[src/rtl/snoop_pkg.sv]
// Shared encodings for the MSI snooping controller (receptor and emitter).
// Holds state/message/action constants, the receptor FSM type and the snoop transition rule.
package snoop_pkg;

  localparam logic [1:0] INVALID  = 2'd0;
  localparam logic [1:0] SHARED   = 2'd1;
  localparam logic [1:0] MODIFIED = 2'd2;

  localparam logic [1:0] MSG_NONE   = 2'd0;
  localparam logic [1:0] READ_MISS  = 2'd1;
  localparam logic [1:0] WRITE_MISS = 2'd2;
  localparam logic [1:0] INVALIDATE = 2'd3;

  localparam logic [1:0] NONE      = 2'd0;
  localparam logic [1:0] WRITEBACK = 2'd1;
  localparam logic [1:0] ABORT     = 2'd2;
  localparam logic [1:0] WB_ABORT  = 2'd3;

  typedef enum logic [1:0] {
    S_IDLE    = 2'd0,
    S_LOOKUP  = 2'd1,
    S_RESPOND = 2'd2
  } fsm_state_e;

  typedef struct packed {
    logic       hit;
    logic [1:0] next_state;
    logic [1:0] action;
    logic       error;
  } snoop_result_t;

  // Snoop-side MSI transition for one looked-up line; a miss leaves the line untouched.
  function automatic snoop_result_t snoop_resolve(input logic [1:0] msg,
                                                  input logic [1:0] state,
                                                  input logic       tag_match);
    snoop_result_t r;
    r            = '0;
    r.next_state = state;
    r.action     = NONE;
    if (tag_match && (state != INVALID)) begin
      r.hit = 1'b1;
      case (state)
        SHARED: begin
          r.next_state = (msg == READ_MISS) ? SHARED : INVALID;
        end
        MODIFIED: begin
          case (msg)
            READ_MISS: begin
              r.next_state = SHARED;
              r.action     = WB_ABORT;
            end
            WRITE_MISS: begin
              r.next_state = INVALID;
              r.action     = WB_ABORT;
            end
            INVALIDATE: begin
              r.next_state = INVALID;
              r.error      = 1'b1;
            end
            default: ;
          endcase
        end
        default: ;
      endcase
    end
    return r;
  endfunction

endpackage

[src/rtl/snoop_line_array.sv]
// Per-line tag/state registers with a single write port and combinational read.
// Tag is only rewritten on local installs; snoops change state alone.
module snoop_line_array
  import snoop_pkg::*;
#(
  parameter int NUM_LINES = 4,
  parameter int TAG_W     = 4
) (
  input  logic                         clk_i,
  input  logic                         srst_i,
  input  logic                         we_i,
  input  logic                         tag_we_i,
  input  logic [$clog2(NUM_LINES)-1:0] wr_idx_i,
  input  logic [TAG_W-1:0]             wr_tag_i,
  input  logic [1:0]                   wr_state_i,
  input  logic [$clog2(NUM_LINES)-1:0] rd_idx_i,
  output logic [TAG_W-1:0]             rd_tag_o,
  output logic [1:0]                   rd_state_o,
  output logic [2*NUM_LINES-1:0]       line_state_o
);

  logic [TAG_W-1:0] tag_q   [NUM_LINES];
  logic [1:0]       state_q [NUM_LINES];

  always_ff @(posedge clk_i) begin
    if (srst_i) begin
      for (int i = 0; i < NUM_LINES; i++) begin
        tag_q[i]   <= '0;
        state_q[i] <= INVALID;
      end
    end else if (we_i) begin
      state_q[wr_idx_i] <= wr_state_i;
      if (tag_we_i) begin
        tag_q[wr_idx_i] <= wr_tag_i;
      end
    end
  end

  assign rd_tag_o   = tag_q[rd_idx_i];
  assign rd_state_o = state_q[rd_idx_i];

  genvar gi;
  generate
    for (gi = 0; gi < NUM_LINES; gi++) begin : g_pack
      assign line_state_o[2*gi +: 2] = state_q[gi];
    end
  endgenerate

endmodule

[src/rtl/snoop_receptor.sv]
// Bus-side snoop receptor: IDLE -> LOOKUP -> (RESPOND) applying MSI snoop transitions.
// Define SNOOP_STATS_EN to add saturating hit / writeback counters.
module snoop_receptor
  import snoop_pkg::*;
#(
  parameter int NUM_LINES = 4,
  parameter int TAG_W     = 4
) (
  input  logic                         i_Clock,
  input  logic                         i_Reset,
  input  logic                         i_Valid,
  input  logic [1:0]                   i_Message,
  input  logic [$clog2(NUM_LINES)-1:0] i_Index,
  input  logic [TAG_W-1:0]             i_Tag,
  output logic                         o_Ready,
  output logic [1:0]                   o_Action,
  output logic                         o_ActValid,
  input  logic                         i_Ack,
  output logic                         o_Done,
  output logic                         o_Error,
  input  logic                         i_LocalWe,
  input  logic [$clog2(NUM_LINES)-1:0] i_LocalIndex,
  input  logic [TAG_W-1:0]             i_LocalTag,
  input  logic [1:0]                   i_LocalState,
  output logic                         o_LocalReady,
  output logic [2*NUM_LINES-1:0]       o_LineState
`ifdef SNOOP_STATS_EN
  ,
  output logic [15:0]                  o_HitCount,
  output logic [15:0]                  o_WbCount
`endif
);

  localparam int IDX_W = $clog2(NUM_LINES);

  fsm_state_e       fsm_q, fsm_d;
  logic [1:0]       msg_q, msg_d;
  logic [IDX_W-1:0] idx_q, idx_d;
  logic [TAG_W-1:0] tag_q, tag_d;
  logic [1:0]       action_q, action_d;
  logic             done_q, done_d;
  logic             error_q, error_d;

  logic             bus_accept;
  logic             local_accept;
  logic             snoop_we;
  logic [TAG_W-1:0] rd_tag;
  logic [1:0]       rd_state;
  logic [1:0]       local_state;
  snoop_result_t    res;

  assign bus_accept   = i_Valid && (i_Message != MSG_NONE);
  // Bus wins over a same-cycle local install; the installer simply retries.
  assign local_accept = (fsm_q == S_IDLE) && !bus_accept && i_LocalWe && !i_Reset;
  assign res          = snoop_resolve(msg_q, rd_state, rd_tag == tag_q);
  assign snoop_we     = (fsm_q == S_LOOKUP) && res.hit;
  assign local_state  = (i_LocalState == 2'd3) ? INVALID : i_LocalState;

  snoop_line_array #(
    .NUM_LINES(NUM_LINES),
    .TAG_W    (TAG_W)
  ) u_lines (
    .clk_i       (i_Clock),
    .srst_i      (i_Reset),
    .we_i        (snoop_we || local_accept),
    .tag_we_i    (!snoop_we),
    .wr_idx_i    (snoop_we ? idx_q : i_LocalIndex),
    .wr_tag_i    (i_LocalTag),
    .wr_state_i  (snoop_we ? res.next_state : local_state),
    .rd_idx_i    (idx_q),
    .rd_tag_o    (rd_tag),
    .rd_state_o  (rd_state),
    .line_state_o(o_LineState)
  );

  always_comb begin
    fsm_d    = fsm_q;
    msg_d    = msg_q;
    idx_d    = idx_q;
    tag_d    = tag_q;
    action_d = action_q;
    done_d   = 1'b0;
    error_d  = error_q;
    case (fsm_q)
      S_IDLE: begin
        if (bus_accept) begin
          msg_d = i_Message;
          idx_d = i_Index;
          tag_d = i_Tag;
          fsm_d = S_LOOKUP;
        end
      end
      S_LOOKUP: begin
        error_d = error_q | res.error;
        if (res.action != NONE) begin
          action_d = res.action;
          fsm_d    = S_RESPOND;
        end else begin
          done_d = 1'b1;
          fsm_d  = S_IDLE;
        end
      end
      S_RESPOND: begin
        if (i_Ack) begin
          action_d = NONE;
          done_d   = 1'b1;
          fsm_d    = S_IDLE;
        end
      end
      default: fsm_d = S_IDLE;
    endcase
  end

  always_ff @(posedge i_Clock) begin
    if (i_Reset) begin
      fsm_q    <= S_IDLE;
      msg_q    <= MSG_NONE;
      idx_q    <= '0;
      tag_q    <= '0;
      action_q <= NONE;
      done_q   <= 1'b0;
      error_q  <= 1'b0;
    end else begin
      fsm_q    <= fsm_d;
      msg_q    <= msg_d;
      idx_q    <= idx_d;
      tag_q    <= tag_d;
      action_q <= action_d;
      done_q   <= done_d;
      error_q  <= error_d;
    end
  end

  assign o_Ready      = (fsm_q == S_IDLE) || i_Reset;
  assign o_LocalReady = local_accept;
  assign o_ActValid   = (fsm_q == S_RESPOND);
  assign o_Action     = action_q;
  assign o_Done       = done_q;
  assign o_Error      = error_q;

`ifdef SNOOP_STATS_EN
  logic [15:0] hit_cnt_q;
  logic [15:0] wb_cnt_q;

  always_ff @(posedge i_Clock) begin
    if (i_Reset) begin
      hit_cnt_q <= '0;
      wb_cnt_q  <= '0;
    end else if (fsm_q == S_LOOKUP) begin
      if (res.hit && (hit_cnt_q != 16'hFFFF)) begin
        hit_cnt_q <= hit_cnt_q + 16'd1;
      end
      if (res.action[0] && (wb_cnt_q != 16'hFFFF)) begin
        wb_cnt_q <= wb_cnt_q + 16'd1;
      end
    end
  end

  assign o_HitCount = hit_cnt_q;
  assign o_WbCount  = wb_cnt_q;
`endif

endmodule

[config.mk]
export PLATFORM = ihp-sg13g2
export DESIGN_NAME = snoop_receptor
export DESIGN_NICKNAME = d
export VERILOG_FILES = /design/src/rtl/snoop_pkg.sv /design/src/rtl/snoop_line_array.sv /design/src/rtl/snoop_receptor.sv
export SDC_FILE = /design/constraint.sdc
export NUM_CORES = 1
export LEC_CHECK = 0
export ABC_CLOCK_PERIOD_IN_PS = 2020
export BUFFER_PORTS_ARGS = -buffer_cell sg13g2_buf_2
export CAP_MARGIN = 30
export CORE_MARGIN = 20
export CORE_UTILIZATION = 50
export CTS_BUF_LIST = sg13g2_buf_2 sg13g2_buf_4 sg13g2_buf_8
export CTS_CLUSTER_DIAMETER = 100
export DETAILED_ROUTE_END_ITERATION = 7
export PLACE_DENSITY_LB_ADDON = 0.1
export SLEW_MARGIN = 20
export SYNTH_ARGS = -nofsm -noshare
export SYNTH_HDL_FRONTEND = slang
export SYNTH_SLANG_ARGS = --single-unit
[constraint.sdc]
create_clock -name i_Clock -period 2.02 [get_ports i_Clock]
set_input_delay 0.101 -clock i_Clock [delete_from_list [all_inputs] [get_ports i_Clock]]
set_output_delay 0.101 -clock i_Clock [all_outputs]
set_load 0.1 [all_outputs]
==> results of run 1 <==
## critical path, stage by stage (launching register included)
cell,delay (ps)
dfrbpq_1,360
mux4_1,310
xnor2_1,110
and4_1,270
nand4_1,210
mux2_1,170
a21o_1,100
## cells in the final DEF (no fill, tap or decap)
master / synthesis / layout
nor2_1: 9 / 9
nand2_1: 32 / 32
tiehi: 1 / 39
and2_1: 7 / 7
nand4_1: 5 / 5
nand2b_1: 5 / 5
and3_1: 1 / 1
nor4_1: 1 / 1
nor3_2: 1 / 1
xor2_1: 1 / 1
buf_1: 9 / 8
mux2_1: 12 / 12
nand3_1: 8 / 8
a21o_1: 6 / 6
nor2b_1: 14 / 14
and4_1: 2 / 2
xnor2_1: 4 / 4
mux2_2: 1 / 1
nor3_1: 1 / 1
inv_1: 13 / 14
a22oi_1: 3 / 3
dfrbpq_1: 39 / 39
buf_2: 1 / 35
or2_1: 2 / 2
buf_4: 0 / 9
a21oi_1: 25 / 25
o21ai_1: 9 / 9
or3_1: 1 / 1
mux4_1: 6 / 6
## final cells by class
| type | count | area (um2) | area share (%) |
|---|---|---|---|
| inverter | 13 | 70.76 | 1.572 |
| clock inverter | 1 | 5.443 | 0.1209 |
| clock buffer | 9 | 130.6 | 2.902 |
| tie | 39 | 283.0 | 6.288 |
| sequential | 39 | 1911 | 42.44 |
| timing repair buffer | 43 | 375.6 | 8.343 |
| multi-input combinational | 156 | 1725 | 38.33 |
## layer usage
metal	up-vias	wire, um	share of wire, %
Metal2	797	3856	55
Metal5	-	0	0
Metal3	32	2967	42
Metal4	0	184	2.6
Metal1	915	-	-
## state kept, by name (all words and copies together) (netlist names), named ones only
| signal | flops |
|---|---|
| u_lines.state_q | 8 |
| idx_q | 2 |
| tag_q | 4 |
| o_Action | 1 |
| u_lines.tag_q | 16 |
| fsm_q | 2 |
| msg_q | 2 |
| o_Done | 1 |
| o_Error | 1 |
## kinds of logic (layout without fill, tap and decap cells)
logic type	Yosys count	after routing
other	1	39
DFF	39	39
AOI/OAI and AO/OA	43	43
and+or+nand+nor	89	89
xor gates and xnor gates	5	5
buffers and inverters	25	66
muxes	19	19
## worst paths after layout
| check | start | slack (ps) | depth (start not counted) | to |
|---|---|---|---|---|
| max | flop | 380 | 6 | u_lines.state_q[1][0] |
| max reg2reg | flop | 380 | 6 | u_lines.state_q[1][0] |
| min | i_Tag[0] | 40 | 3 | tag_q[0] |
| min reg2reg | o_Error | 300 | 2 | o_Error |
## power by group through the flow
stage	registers [mW]	logic (mW)	clock network [mW]
after floorplan	1.11	0.105	0
after global placement	1.10	0.138	0
after detailed placement	1.10	0.139	0
after CTS	1.09	0.139	0.347
after global routing	1.09	0.155	0.377
final	1.09	0.141	0.337
## metrics by stage
step / std cells / hold slack [ps]
2_1_floorplan: 259 / 196.6
3_3_place_gp: 290 / 271.8
3_5_place_dp: 290 / 281.6
4_1_cts: 300 / 34.29
5_1_grt: 300 / 15.28
6_report: 300 / 42.07
==> impl_metrics.tcl, run 1 <==
set metrics [dict create \
    die_area_um2 16340 \
    synth.area.mux_share_pct 12.09 \
    synth_compound_area_share_pct 10.82 \
    cts_tree "built" \
    insertion_delay_ps 230 \
    grt_pass1_wl_um 11160 \
    worst_ep_arrival_time_ps 1760 \
    synthTopCellsByArea "dfrbpq_1 (50%), nand2_1 (6.0%), mux4_1 (5.9%)" \
    clock-sinks 39 \
    post-route-cell-area_um2 4502 \
    status "finished, final reports clean" \
    crit_path_max_fanout 7 \
    wirelength_um 7008 \
    dp_hpwl_um 5628 \
    num-fill-cells 390 \
    intPower_mw 1.294 \
    p_sw_mw 0.2723 \
    finClkSkew_ps 7.941 \
    grt_pass1_vias 1758 \
    ys_seq_area_share_pct 49.53 \
    cts_root_buf "buf_4" \
    switching_share_pct 17.38 \
    vias 1744 \
    finalNetCount 322 \
    yosys-top-cells-count "dfrbpq_1 (39), nand2_1 (32), a21oi_1 (25)" \
    critPathLaunchType "flop" \
    clkPwrFrac_pct 21.5 \
    ys_warn_count 1 \
    clkTransAtPathRegs_ps 40 \
    vdd_drop_max_mv 2.216 \
    synth_comb_area_leader "simple AND/OR/NAND/NOR gates" \
    maxSlewViolCount 0 \
    avgSynthCellArea_um2 17.45 \
    fmax_ghz 0.6080 \
    wl_per_cell_um 23.36 \
    die_h_um 127.8 \
    place_area_um2 4365 \
    ys.flop_type "dfrbpq_1" \
    antenna_found_initial 0 \
    leakage_nw 190.1 \
    area_delta_synth_final_pct 16.70 \
    post-route-util_pct 61.96 \
    synthCells 221 \
    sequentialPowerShare_pct 69.5 \
    overflow 0 \
    postCtsSetupBuffers 0 \
    rsz0062_at_grt "false" \
    gp_congestion 0.4802 \
    setup-tns-final_ps 0 \
    grtUsageTotal_pct 6.388 \
    yosysTopAreaCell "dfrbpq_1" \
    relSlewSlack_pct 86.98 \
    place_ws_ps 412.3 \
    cts.htree.levels 3 \
    num_antenna_cells 0 \
    post-synth-top-count-cell "dfrbpq_1" \
    grt_max_degree 9 \
    ios 36 \
    synth_cell_types 30 \
    port_buffers 35 \
    grt_use_metal3_pct 9.363 \
    endpoint_kind "flop" \
    grt_use_metal4_pct 0 \
    synth.top_cell.area_share_pct 49.53 \
    num_rows 22 \
    postCtsResizedCells 0 \
    critPathRequiredTime_ps 2130 \
    fin_crit_ps 1645 \
    drc_errors 0 \
    setup_viol 0 \
    drv_cap 0 \
    drt-pass1-iter-count 4 \
    fanout_violations 0 \
    drt_iter0_markers 107 \
    cts_buffers 9 \
    top_usage_layer "Metal2" \
    use_metal2_pct 17.17 \
    syn_area_um2 3857 \
    critPathKind "flop to flop" \
    layout_setup_ws_ps 375.3 \
    power_mw 1.567 \
    finalCritPeriodShare_pct 81.42 \
    tightest_slew_ps 326.4 \
    taps 0 \
    viasPerCell 5.813 \
    cts_buffer_depth 2 \
    coreArea_um2 7265 \
    initial_core_util_pct 53.10 \
    chipWidth_um 127.8 \
    combinationalPowerShare_pct 9.0 \
    holdCritPathClass "input port to flop" \
    synth-simple-area-share_pct 19.94 \
    synth_seq_cells 39 \
    ctsHoldBuffers 0 \
    hold_viol 0 \
    postRouteAntennaNets 0 \
    drive_above_1_share_pct 15.33 \
    p_per_area_nw_per_um2 348.0 \
    synth_xor_area_share_pct 1.882 \
]
Note: power is estimated with default switching activity, not from simulation.
==> run 2: changes to the inputs <==
--- a/config.mk
+++ b/config.mk
@@ -5,7 +5,7 @@
 export SDC_FILE = /design/constraint.sdc
 export NUM_CORES = 1
 export LEC_CHECK = 0
-export ABC_CLOCK_PERIOD_IN_PS = 2020
+export ABC_CLOCK_PERIOD_IN_PS = 1400
 export BUFFER_PORTS_ARGS = -buffer_cell sg13g2_buf_2
 export CAP_MARGIN = 30
 export CORE_MARGIN = 20
==> constraint.sdc (replaced) <==
create_clock -name i_Clock -period 1.4 [get_ports i_Clock]
set_input_delay 0.07 -clock i_Clock [delete_from_list [all_inputs] [get_ports i_Clock]]
set_output_delay 0.07 -clock i_Clock [all_outputs]
set_load 0.1 [all_outputs]
==> run 2 against run 1 <==
The flow now finishes with violations (setup timing). Via count rose by 2.3%. Clock skew decreased by 2.2 ps. Final cell count increased by 10%. Cell area increased by 8.1%. Total power up 53%. Core utilization increased by 5.0 points. Critical path depth increased by 1. Worst hold slack worse by 33 ps. First-iteration DRC count is 5.6% lower. Sequential power up 44%. Non-clock buffer count increased by 25. Combinational power is 71% higher.
==> impl_metrics.tcl, run 2 (synthesized netlist as in run 1, its figures left out) <==
set metrics [dict create \
    status "finished, violations left" \
    violations "setup timing" \
    leakage_nw 173.6 \
    vdd_drop_max_mv 3.003 \
    chipWidth_um 127.8 \
    maxSlewViolCount 0 \
    finalCritPeriodShare_pct 101.1 \
    clkTransAtPathRegs_ps 40 \
    worst_ep_arrival_time_ps 1530 \
    coreArea_um2 7265 \
    post-route-cell-area_um2 4864 \
    initial_core_util_pct 53.10 \
    cts_tree "built" \
    fin_crit_ps 1415 \
    die_area_um2 16340 \
    drt-pass1-iter-count 4 \
    place_area_um2 4536 \
    vias 1784 \
    crit_path_max_fanout 5 \
    viasPerCell 5.390 \
    dp_hpwl_um 5966 \
    p_per_area_nw_per_um2 491.7 \
    largest_register "u_lines.tag_q" \
    gp_congestion 0.4807 \
    insertion_delay_ps 230 \
    layout_setup_ws_ps -15.14 \
    finClkSkew_ps 5.768 \
    reg.largest.list "u_lines.tag_q: 16 flops, u_lines.state_q: 8 flops, tag_q: 4 flops" \
    die_h_um 127.8 \
    setup_viol 2 \
    taps 0 \
    ios 36 \
    holdCritPathClass "input port to flop" \
    wirelength_um 7577 \
    drc_errors 0 \
    endpoint_kind "flop" \
    drv_cap 0 \
    setup-tns-final_ps -28.34 \
    grtUsageTotal_pct 6.856 \
    grt_pass1_wl_um 12050 \
    fmax_ghz 0.7066 \
    grt_pass1_vias 1865 \
    hp-start "i_Tag[0]" \
    final_cells 331 \
    cts_buffers 9 \
    relSlewSlack_pct 86.97 \
    wl_per_cell_um 22.89 \
    num_antenna_cells 0 \
    mostFrequentLayoutCells "buf_2 (44), tiehi (39), nand2_1 (31), dfrbpq_1 (30), buf_1 (24)" \
    num_rows 22 \
    area_delta_synth_final_pct 26.11 \
    tightest_slew_ps 326.7 \
    cts.htree.levels 3 \
    critPathRequiredTime_ps 1520 \
    hold_slack_ps 8.792 \
    place_inst 306 \
    rsz0062_at_grt "true" \
    port_buffers 35 \
    finalNetCount 347 \
    layout_commonest_cell "buf_2" \
    drive_above_1_share_pct 22.96 \
    postRouteAntennaNets 0 \
    largest_reg_flops 16 \
    clock-sinks 39 \
    place_ws_ps -109.0 \
    critPathKind "flop to flop" \
    power_mw 2.392 \
    fanout_violations 0 \
    post-route-util_pct 66.96 \
    cts_root_buf "buf_4" \
    antenna_found_initial 0 \
    cts_buffer_depth 2 \
    drt_iter0_markers 101 \
    overflow 0 \
    grt_max_degree 9 \
    critPathLaunchType "flop" \
    hold_viol 0 \
]
-- run 2: cell types whose count changed in the layout (fill, tap and decap cells not counted), sizes merged --
cell | previous run | this run
buf | 52 | 80
dlygate4sd3 | 0 | 3
-- run 2: power breakdown --
| group | internal [mW] | switching, mW | total [mW] |
|---|---|---|---|
| sequential | 1.55 | 0.0188 | 1.57 |
| clock | 0.319 | 0.264 | 0.583 |
| combinational | 0.104 | 0.137 | 0.241 |
-- run 2: metal layers --
layer | global-route usage [%] | wire [um]
Metal5 | 0 | 0
Metal4 | 0.1752 | 307
Metal3 | 9.827 | 2943
Metal2 | 18.54 | 4325
-- run 2: final cells by class --
cell class / instances / area [um2]
clock inverter: 1 / 5.443
multi-input combinational: 156 / 1764
sequential: 39 / 1927
clock buffer: 15 / 185.1
tie: 39 / 283.0
timing repair buffer: 68 / 629.6
inverter: 13 / 70.76
fill: 360 / 2400
-- run 2: timing repair --
action                                  4_1_cts  5_1_grt
hold buffers                                  1        2
pin swaps                                     3        7
endpoints found under the setup margin       10       11
hold endpoints to repair                      1        2
setup buffers                                 2        4
resized for setup                             5        7
-- run 2: worst max-delay path, stage by stage (launching register included) --
cell and delay [ps]:
dfrbpq_2 200, buf_8 80, mux4_1 220, xnor2_1 90
nand4_1 210, nor3_2 170, mux2_1 200, a21o_1 130
-- run 2: final timing paths --
path                            depth (start not counted)               endpoint  slack [ps]
worst max-delay path                                    7  u_lines.state_q[1][0]         -20
worst min register to register                          2                o_Error         300
worst min-delay path                                    3               tag_q[0]           9
worst max register to register                          7  u_lines.state_q[1][0]         -20
==> run 3: changes to the inputs <==
--- a/config.mk
+++ b/config.mk
@@ -14,6 +14,7 @@
 export CTS_CLUSTER_DIAMETER = 100
 export DETAILED_ROUTE_END_ITERATION = 7
 export PLACE_DENSITY_LB_ADDON = 0.1
+export RECOVER_POWER = 25
 export SLEW_MARGIN = 20
 export SYNTH_ARGS = -nofsm -noshare
 export SYNTH_HDL_FRONTEND = slang
==> run 3 against run 2 <==
The run still ends with setup timing unresolved. Cell area shrank 0.37%. Clock power is essentially flat. Worst setup slack gained 13 ps. Flip-flop and latch count is the same. Combinational power is essentially flat.
==> impl_metrics.tcl, run 3 (synthesized netlist as in run 1, its figures left out) <==
set metrics [dict create \
    layout_setup_ws_ps -2.407 \
    antenna_found_initial 0 \
    tightest_slew_ps 427.7 \
    worst_ep_arrival_time_ps 1520 \
    vdd_drop_max_mv 3.004 \
    finClkSkew_ps 5.682 \
    drv_cap 0 \
    holdCritPathClass "input port to flop" \
    largest_reg_flops 16 \
    gp_congestion 0.4807 \
    critPathRequiredTime_ps 1520 \
    largest_register "u_lines.tag_q" \
    maxSlewViolCount 0 \
    switching_share_pct 17.58 \
    intPower_mw 1.971 \
    initial_core_util_pct 53.10 \
    drt_iter0_markers 96 \
    critPathKind "flop to flop" \
    clock-sinks 39 \
    insertion_delay_ps 230 \
    wirelength_um 7562 \
    drc_errors 0 \
    viasPerCell 5.405 \
    combinationalPowerShare_pct 10.0 \
    postRouteAntennaNets 0 \
    cts_root_buf "buf_4" \
    vias 1789 \
    sequentialPowerShare_pct 65.6 \
    crit_path_max_fanout 5 \
    layout_commonest_cell "tiehi" \
    taps 0 \
    endpoint_kind "flop" \
    violations "setup timing" \
    fmax_ghz 0.7131 \
    finalNetCount 347 \
    grt_max_degree 9 \
    cts_tree "built" \
    num_rows 22 \
    drive_above_1_share_pct 19.94 \
    die_h_um 127.8 \
    clkTransAtPathRegs_ps 40 \
    leakage_nw 174.7 \
    setup_viol 2 \
    clkPwrFrac_pct 24.4 \
    grtUsageTotal_pct 6.856 \
    rsz0062_at_grt "true" \
    cts.htree.levels 3 \
    critPathLaunchType "flop" \
    p_per_area_nw_per_um2 493.4 \
    overflow 0 \
    num_antenna_cells 0 \
    ios 36 \
    final_cells 331 \
    reg.largest.list "u_lines.tag_q: 16 flops, u_lines.state_q: 8 flops, tag_q: 4 flops" \
    coreArea_um2 7265 \
    num-fill-cells 360 \
    die_area_um2 16340 \
    cts_buffers 9 \
    ff_latch_area_um2 1927 \
    port_buffers 35 \
    status "finished, violations left" \
    drt-pass1-iter-count 4 \
    grt_pass1_wl_um 12050 \
    fin_crit_ps 1402 \
    relSlewSlack_pct 82.94 \
    fanout_violations 0 \
    finalCritPeriodShare_pct 100.2 \
    area_delta_synth_final_pct 25.63 \
    mostFrequentLayoutCells "tiehi (39), buf_2 (34), buf_1 (34), nand2_1 (31), dfrbpq_1 (30)" \
    p_sw_mw 0.4202 \
    place_inst 306 \
    grt_pass1_vias 1865 \
    hold_viol 0 \
    power_mw 2.391 \
    multi_input_area_um2 1764 \
    dp_hpwl_um 5966 \
    wl_per_cell_um 22.85 \
    chipWidth_um 127.8 \
    cts_buffer_depth 2 \
]
[run 3: cell count changes in the layout (fill, tap and decap cells not counted)]
| cell | previous run | this run |
|---|---|---|
| buf_2 | 44 | 34 |
| buf_1 | 24 | 34 |
[run 3: what timing repair did]
item	4_1_cts	5_1_grt
endpoints found under the setup margin	10	11
hold endpoints to repair	1	2
hold buffers	1	2
gates resized for setup	5	7
pin swaps	3	7
setup buffers	2	4
[run 3: critical path, cell delays in order, from the launching register on]
cell and delay (ps):
dfrbpq_2 200, buf_8 80, mux4_1 220, xnor2_1 90
nand4_1 200, nor3_2 170, mux2_1 200, a21o_1 130
[run 3: worst paths after layout]
check,startpoint,to,slack [ps],cells past startpoint
setup reg to reg,flop,u_lines.state_q[1][0],-2,7
setup / recovery,flop,u_lines.state_q[1][0],-2,7
hold reg to reg,o_Error,o_Error,300,2
hold / removal,i_Tag[0],tag_q[0],9,3
[run 3: per-layer routing]
layer   vias up  global-route usage, %  wire [um]
Metal5        -                      0          0
Metal4        0                 0.1752        329
Metal3       53                  9.827       2944
Metal2      768                  18.54       4288
Metal1      968                      -          -
[run 3: through the flow]
stage	area [um2]	TNS [ps]	hold WS, ps	setup slack [ps]	utilization [%]
2_1_floorplan	4148	0	165.6	3.861	-
3_3_place_gp	4536	-414.3	240.2	-108.4	62.44
3_5_place_dp	4536	-439.7	247.3	-109.0	62.44
4_1_cts	4777	-3.899	0.5431	-3.899	65.76
5_1_grt	4846	-717.6	0.9313	-94.65	66.71
6_report	4846	-2.886	9.493	-2.407	66.71
[run 3: final cells by class]
| type | instances | share of cell area, % |
|---|---|---|
| Sequential cell | 39 | 39.76 |
| Multi-Input combinational cell | 156 | 36.39 |
| Timing Repair Buffer | 68 | 12.62 |
| Tie cell | 39 | 5.841 |
| Clock buffer | 15 | 3.819 |
| Inverter | 13 | 1.460 |
| Clock inverter | 1 | 0.1123 |
[run 3: power groups by stage]
stage	registers, mW	clock network (mW)	logic (mW)
floorplan	1.60	0	0.151
global placement	1.59	0	0.221
detailed placement	1.59	0	0.224
CTS	1.57	0.595	0.230
global route	1.57	0.648	0.260
finish	1.57	0.584	0.239
